[config.mk]
export PLATFORM = ihp-sg13g2
export DESIGN_NAME = mem_wb_skid_stage
export DESIGN_NICKNAME = d
export VERILOG_FILES = /design/src/rtl/mem_wb_skid_stage.sv
export SDC_FILE = /design/constraint.sdc
export NUM_CORES = 1
export LEC_CHECK = 0
export BUFFER_PORTS_ARGS = -buffer_cell sg13g2_buf_2
export CORE_ASPECT_RATIO = 0.5
export CORE_MARGIN = 24
export CORE_UTILIZATION = 55
export CTS_CLUSTER_DIAMETER = 30
export DETAILED_ROUTE_END_ITERATION = 10
export PLACE_DENSITY_LB_ADDON = 0.05
export REMOVE_ABC_BUFFERS = 1
export SLEW_MARGIN = 0
export SYNTH_ARGS = -nofsm -noshare
export SYNTH_HDL_FRONTEND = slang
export SYNTH_SLANG_ARGS = --single-unit
[constraint.sdc]
create_clock -name Clk -period 1.4 [get_ports Clk]
set_input_delay 0.07 -clock Clk [delete_from_list [all_inputs] [get_ports Clk]]
set_output_delay 0.07 -clock Clk [all_outputs]
set_load 0.02 [all_outputs]
[src/rtl/mem_wb_skid_stage.sv]
`timescale 1ns/1ps
// MEM->WB register with a 2-entry skid buffer (SKID_EN=1) or a single entry (SKID_EN=0); 1-cycle latency when empty.
// Backpressure: SKID_EN=1 gives a registered Ready_MEM (low only when full); SKID_EN=0 gives Ready_MEM = !Valid_WB | Ready_WB.
module mem_wb_skid_stage #(
  parameter int DATA_WIDTH     = 32,
  parameter int REG_ADDR_WIDTH = 5,
  parameter bit SKID_EN        = 1'b1
) (
  input  logic                      Clk,
  input  logic                      Rst_n,
  input  logic                      Flush,
  input  logic                      Valid_MEM,
  output logic                      Ready_MEM,
  input  logic                      RegWrite_MEM,
  input  logic                      MemtoReg_MEM,
  input  logic [DATA_WIDTH-1:0]     Read_Data_MEM,
  input  logic [DATA_WIDTH-1:0]     ALU_Result_MEM,
  input  logic [REG_ADDR_WIDTH-1:0] Write_Register_MEM,
  output logic                      Valid_WB,
  input  logic                      Ready_WB,
  output logic                      RegWrite_WB,
  output logic                      MemtoReg_WB,
  output logic [DATA_WIDTH-1:0]     Read_Data_WB,
  output logic [DATA_WIDTH-1:0]     ALU_Result_WB,
  output logic [REG_ADDR_WIDTH-1:0] Write_Register_WB,
  output logic [DATA_WIDTH-1:0]     Write_Data_WB,
  output logic [1:0]                Occupancy
);

  typedef struct packed {
    logic                      reg_write;
    logic                      mem_to_reg;
    logic [DATA_WIDTH-1:0]     read_data;
    logic [DATA_WIDTH-1:0]     alu_result;
    logic [REG_ADDR_WIDTH-1:0] wr_reg;
  } entry_t;

  // Encoding doubles as the occupancy count.
  typedef enum logic [1:0] {
    ST_EMPTY = 2'd0,
    ST_ONE   = 2'd1,
    ST_FULL  = 2'd2
  } state_t;

  state_t r_state;
  state_t w_state_nxt;
  entry_t r_main;
  entry_t r_skid;
  entry_t w_in_ent;
  logic   w_in;
  logic   w_out;
  logic   w_load_main_in;
  logic   w_load_main_skid;
  logic   w_load_skid;

  assign w_in_ent = {RegWrite_MEM, MemtoReg_MEM, Read_Data_MEM, ALU_Result_MEM, Write_Register_MEM};
  assign w_in     = Valid_MEM & Ready_MEM;
  assign w_out    = Valid_WB & Ready_WB;

  always_ff @(posedge Clk or negedge Rst_n) begin
    if (!Rst_n) begin
      r_state <= ST_EMPTY;
    end else begin
      r_state <= w_state_nxt;
    end
  end

  always_comb begin
    w_state_nxt      = r_state;
    w_load_main_in   = 1'b0;
    w_load_main_skid = 1'b0;
    w_load_skid      = 1'b0;
    if (Flush) begin
      w_state_nxt = ST_EMPTY;
    end else begin
      case (r_state)
        ST_EMPTY: begin
          if (w_in) begin
            w_state_nxt    = ST_ONE;
            w_load_main_in = 1'b1;
          end
        end
        ST_ONE: begin
          if (w_in && w_out) begin
            w_load_main_in = 1'b1;
          end else if (w_in) begin
            w_state_nxt = ST_FULL;
            w_load_skid = 1'b1;
          end else if (w_out) begin
            w_state_nxt = ST_EMPTY;
          end
        end
        ST_FULL: begin
          if (w_out) begin
            w_state_nxt      = ST_ONE;
            w_load_main_skid = 1'b1;
          end
        end
        default: w_state_nxt = ST_EMPTY;
      endcase
    end
  end

  always_ff @(posedge Clk or negedge Rst_n) begin
    if (!Rst_n) begin
      r_main <= '0;
      r_skid <= '0;
    end else begin
      if (w_load_main_in) begin
        r_main <= w_in_ent;
      end else if (w_load_main_skid) begin
        r_main <= r_skid;
      end
      if (w_load_skid) begin
        r_skid <= w_in_ent;
      end
    end
  end

  // Registered ready breaks the Ready_WB -> Ready_MEM timing path.
  generate
    if (SKID_EN) begin : g_skid
      logic r_ready_mem;
      always_ff @(posedge Clk or negedge Rst_n) begin
        if (!Rst_n) begin
          r_ready_mem <= 1'b1;
        end else begin
          r_ready_mem <= (w_state_nxt != ST_FULL);
        end
      end
      assign Ready_MEM = r_ready_mem;
    end else begin : g_single
      assign Ready_MEM = ~Valid_WB | Ready_WB;
    end
  endgenerate

  assign Valid_WB          = (r_state != ST_EMPTY);
  assign RegWrite_WB       = r_main.reg_write & Valid_WB;
  assign MemtoReg_WB       = r_main.mem_to_reg;
  assign Read_Data_WB      = r_main.read_data;
  assign ALU_Result_WB     = r_main.alu_result;
  assign Write_Register_WB = r_main.wr_reg;
  assign Write_Data_WB     = r_main.mem_to_reg ? r_main.read_data : r_main.alu_result;
  assign Occupancy         = r_state;

endmodule
==> results of run 1 <==
## where the power goes
group,switching (mW),internal [mW]
logic,1.89,2.36
registers,0.644,7.61
clock network,1.47,3.41
## timing repair
action	in CTS	in global routing
hold buffers	73	0
endpoints found under the setup margin	0	64
setup buffers	0	1
hold endpoints to repair	135	0
resized for setup	0	1
## cell families after synthesis
logic type      synth area share
simple gates             0.00949
flops                      0.547
mux                        0.344
compound gates           0.00335
buf+inv                   0.0967
## worst min-delay path by stage
stage                                   to                  start  slack [ns]  cells past startpoint
final                     Read_Data_WB[26]                  Rst_n        0.08                      2
after global routing      Read_Data_WB[26]                  Rst_n        0.08                      2
after CTS                 Read_Data_WB[26]                  Rst_n        0.07                      2
after detailed placement        r_skid[50]      Read_Data_MEM[13]        0.27                      2
after global placement           r_skid[2]  Write_Register_MEM[2]        0.27                      2
after floorplan               Occupancy[1]               Ready_WB        0.16                      1
## cell type report
type / instances / area (µm²) / area share
Timing Repair Buffer: 325 / 3550 / 0.210
Clock buffer: 49 / 1500 / 0.0890
Inverter: 4 / 21.8 / 0.00129
Sequential cell: 145 / 7110 / 0.420
Multi-Input combinational cell: 263 / 4640 / 0.274
Clock inverter: 15 / 81.6 / 0.00483
## layer usage
metal / GRT usage / share of wire / up-vias
Metal4: 0 / 0.0044 / 0
Metal3: 0.119 / 0.42 / 14
Metal2: 0.197 / 0.58 / 2042
Metal1: - / - / 2427
Metal5: 0 / 0 / -
## registers in the layout, indices dropped and copies added (netlist names)
name / cells
Occupancy: 2
Ready_MEM: 1
ALU_Result_WB: 32
Read_Data_WB: 32
r_skid: 71
Write_Register_WB: 5
MemtoReg_WB: 1
r_main: 1
## cell usage in the layout, fill, tap and decap left out, drive strengths merged
cell type,netlist,final
nand3,1,1
dfrbpq,145,145
dlygate4sd3,0,73
and2,2,2
buf,97,301
mux2,246,246
nor2,2,2
and3,1,1
nand2b,1,1
nor2b,3,3
a21oi,1,1
nand2,2,2
nand4,1,1
o21ai,2,2
inv,4,19
a22oi,1,1
==> flow_summary.json, run 1 <==
{
  "area_growth_pct": 30.1,
  "fp.dieH_um": 157,
  "wl_metal4_um": 108,
  "finalNonFillerCells": 801,
  "utilization": 0.736,
  "die-area_um2": 41600,
  "grt_pass1_vias": 5061,
  "worst-path-buf-inv": 2,
  "cp_max_fo": 8,
  "grt_max_degree": 17,
  "synth_area_leaders": "dfrbpq_1 (55%), mux2_1 (34%), buf_1 (4.1%), buf_16 (3.5%), buf_8 (1.1%)",
  "fmax_mhz": 788,
  "drc_errors": 0,
  "slowest_stage": "dfrbpq_1",
  "finalHoldViolations": 0,
  "r2r_start": "Ready_MEM",
  "r2r-end": "ALU_Result_WB[20]",
  "core_area_um2": 23000,
  "clkLatencyLatePin_ns": 0.36,
  "path_cells": "nor2b_2, nand3_1, buf_2, buf_2, mux2_1, mux2_1",
  "place_area_um2": 14100,
  "grt_pass1_wl_um": 36700,
  "drtIter0Drc": 157,
  "required_ns": 1.64,
  "synth_cell_types": 21,
  "synth_ff_type": "dfrbpq_1",
  "first_pass_iters": 4,
  "wl_metal2_um": 14100,
  "drive_gt1_frac": 0.332,
  "overflow": 0,
  "placed_cells": 663,
  "cts_max_path_buffers": 3,
  "initial_utilization": 0.566,
  "worst_setup_path_start_kind": "flip-flop",
  "endpoint_kind": "flip-flop",
  "critical-path-top-delay-family": "buffers and inverters",
  "cts_tree": "built",
  "syn_area_um2": 13000,
  "hpwlAfterDp_um": 18400,
  "vias": 4483,
  "maxSlewHeadroom": 0.903,
  "drtAntennaViolNets": 0,
  "endpoint": "ALU_Result_WB[20]",
  "r2r_slack_ns": 0.13,
  "synth_top_area_share": 0.547,
  "antenna_found_initial": 0,
  "root_buffer": "buf_8",
  "worst_ep_arrival_time_ns": 1.51,
  "ys_seq_area_frac": 0.547,
  "drv_cap": 0,
  "setup_viol": 0,
  "row_count": 28,
  "grt_setup_unrepaired": "false",
  "period_share": 0.906,
  "die-width_um": 265,
  "finalWirelength_um": 24400,
  "cts.clk_slew.worst_paths_ns": 0.03,
  "holdWs_ns": 0.0757,
  "nFillCells": 903,
  "fin_area_um2": 16900,
  "drv_fanout": 1,
  "groute.usage.overall": 0.0768,
  "fin_total_pwr_mw": 17.4,
  "layout_min_cycle_time_ns": 1.27,
  "status": "finished with violations",
  "postSynthCellCount": 509,
  "numCtsBuffers": 49,
  "yosysWarnings": 1,
  "worst_pin_slew_ns": 0.243,
  "numPortBuffers": 182,
  "synth_common_cells": "mux2_1 (243), dfrbpq_1 (145), buf_1 (73)",
  "fin_skew_ns": 0.00558,
  "cpPeakStageDelay_ns": 0.19,
  "synth_most_common_cell": "mux2_1",
  "cts_max_level": 5,
  "ir_worst_vdd_uv": 8360,
  "p_leak_nw": 553,
  "cts_sinks": 145,
  "hp-class": "in2async",
  "avgViaCountPerCell": 5.60,
  "diodes": 0,
  "nets": 864,
  "worst-path-stages": 6,
  "power.density_nw_per_um2": 1030,
  "ys_ff_latch": 145,
  "final_max_slew_viol_count": 0,
  "place_ws_ns": 0.00854,
  "setup_tns_ns": 0,
  "wl_metal3_um": 10100,
  "violations": "fanout limit",
  "fin_ws_ns": 0.131,
  "tap_cells": 0,
  "synth_area_leader_cell": "dfrbpq_1",
  "reg2regPathDepth": 6,
  "io_pins": 183,
  "crit_start": "Ready_MEM",
  "path_class": "reg2reg",
  "wl_per_cell_um": 30.5,
  "synth_area_per_cell_um2": 25.5,
  "place_congestion": 0.547
}
Power figures use the tool's default switching activity.
==> run 2, diff against run 1 <==
Settings changed: ABC_CLOCK_PERIOD_IN_PS set to 1400, BUFFER_PORTS_ARGS -buffer_cell sg13g2_buf_2 to unset, CORE_UTILIZATION 55 to 62, DONT_BUFFER_PORTS set to 1.
==> run 2 against run 1 <==
Compared with the run above:
- the run ends with hold timing, fanout limit unresolved
- global-route usage is 0.99 points higher
- setup slack worse by 0.063 ns
- combinational power is 37% lower
- flip-flop and latch count stayed put
- critical endpoint is now Ready_MEM
- routed wire length is 2.2% higher
- clock-buffer cell count stayed put
- critical path depth stayed put
==> flow_summary.json, run 2 (same netlist as run 1, synthesis figures left out) <==
{
  "status": "finished with violations",
  "violations": "hold timing, fanout limit",
  "grt_pass1_vias": 4525,
  "power.density_nw_per_um2": 1090,
  "initial_utilization": 0.647,
  "nFillCells": 678,
  "fin_ws_ns": 0.0682,
  "finalWirelength_um": 24900,
  "worst_setup_path_start_kind": "flip-flop",
  "ir_worst_vdd_uv": 16300,
  "r2r-end": "Ready_MEM",
  "drtIter0Drc": 188,
  "drive_gt1_frac": 0.123,
  "cts_sinks": 145,
  "holdWs_ns": -0.165,
  "clkLatencyLatePin_ns": 0.36,
  "r2r_start": "Ready_MEM",
  "place_area_um2": 12200,
  "wl_metal4_um": 353,
  "tap_cells": 0,
  "wl_metal3_um": 10600,
  "drc_errors": 0,
  "root_buffer": "buf_8",
  "drv_fanout": 3,
  "grtUsagemetal2": 0.226,
  "largest_register_ffs": 71,
  "place_congestion": 0.620,
  "nets": 664,
  "cts_tree": "built",
  "regMostFlops": "r_skid",
  "area_growth_pct": 16.3,
  "reg2regPathDepth": 6,
  "layout_commonest_cell": "mux2_1",
  "hp-class": "in2async",
  "required_ns": 1.64,
  "maxSlewHeadroom": 0.707,
  "cp_max_fo": 7,
  "period_share": 0.951,
  "worst_pin_slew_ns": 0.735,
  "p_leak_nw": 479,
  "grtUsagemetal4": 0.00119,
  "row_count": 26,
  "wl_per_cell_um": 41.5,
  "fp.dieH_um": 150,
  "die-area_um2": 38000,
  "drtAntennaViolNets": 0,
  "setup_viol": 0,
  "cts.clk_slew.worst_paths_ns": 0.03,
  "antenna_found_initial": 0,
  "groute.usage.overall": 0.0866,
  "cts_max_path_buffers": 3,
  "r2r_slack_ns": 0.07,
  "vias": 4048,
  "grt_max_degree": 146,
  "wl_metal2_um": 14000,
  "finalHoldViolations": 102,
  "layout_min_cycle_time_ns": 1.33,
  "core_area_um2": 20100,
  "grtUsagemetal3": 0.132,
  "worst_ep_arrival_time_ns": 1.57,
  "fin_skew_ns": 0.00804,
  "numPortBuffers": 0,
  "place_ws_ns": 0.119,
  "numCtsBuffers": 49,
  "hpwlAfterDp_um": 17500,
  "path_class": "reg2reg",
  "cts_max_level": 5,
  "drv_cap": 0,
  "layout_common_cells": "mux2_1 (243), dfrbpq_1 (144), dlygate4sd3_1 (75)",
  "final_max_slew_viol_count": 0,
  "fin_area_um2": 15100,
  "diodes": 0,
  "die-width_um": 253,
  "fmax_mhz": 751,
  "avgViaCountPerCell": 6.74,
  "grt.busiest_layer": "Metal2",
  "io_pins": 183,
  "first_pass_iters": 4,
  "overflow": 0,
  "grt_pass1_wl_um": 37000,
  "endpoint_kind": "flip-flop"
}
-- run 2: worst max-delay path, cell delays in order (launching register included) --
cell and delay [ns]:
dfrbpq_1 0.18, nor2b_2 0.11, nand4_1 0.18, buf_4 0.15, buf_2 0.13, o21ai_1 0.06, dlygate4sd3_1 0.40
-- run 2: metal layers --
metal | vias up | share of wire
Metal2 | 1985 | 0.56
Metal5 | - | 0
Metal1 | 2020 | -
Metal3 | 43 | 0.42
Metal4 | 0 | 0.014
-- run 2: per-stage QoR --
stage / total power [mW] / std cells / TNS (ns) / utilization
after floorplan: 10.8 / 412 / -306.23 / -
after global routing: 17.1 / 601 / -0.0436 / 0.752
after detailed placement: 11.5 / 459 / 0 / 0.607
after global placement: 11.4 / 459 / 0 / 0.607
final: 16.5 / 601 / 0 / 0.752
after CTS: 16.5 / 597 / 0 / 0.746
-- run 2: worst max-delay path by stage --
stage                             end    startpoint
floorplan                   r_skid[0]  Occupancy[1]
global placement     ALU_Result_WB[8]  Occupancy[1]
detailed placement   ALU_Result_WB[2]  Occupancy[0]
CTS                 Write_Data_WB[14]   MemtoReg_WB
global route                Ready_MEM  Occupancy[1]
finish                      Ready_MEM     Ready_MEM
-- run 2: layout make-up --
class / count / area [µm²] / share of cell area
clock buffer: 49 / 1500 / 0.0995
timing repair buffer: 125 / 1760 / 0.117
inverter: 4 / 21.8 / 0.00144
clock inverter: 15 / 81.6 / 0.00540
multi-input combinational: 263 / 4640 / 0.307
sequential: 145 / 7110 / 0.470
-- run 2: power breakdown --
part	switching, mW	internal (mW)
registers	1.30	7.62
clock network	1.49	3.42
logic	1.11	1.58
total	3.89	12.6
-- run 2: what timing repair did --
| item | in CTS | in global routing |
|---|---|---|
| hold buffers | 74 | 3 |
| setup buffers | 0 | 1 |
| gates resized for setup | 1 | 3 |
| endpoints found under the hold margin | 290 | 61 |
| endpoints found under the setup margin | 7 | 18 |
| pin swaps | 0 | 1 |
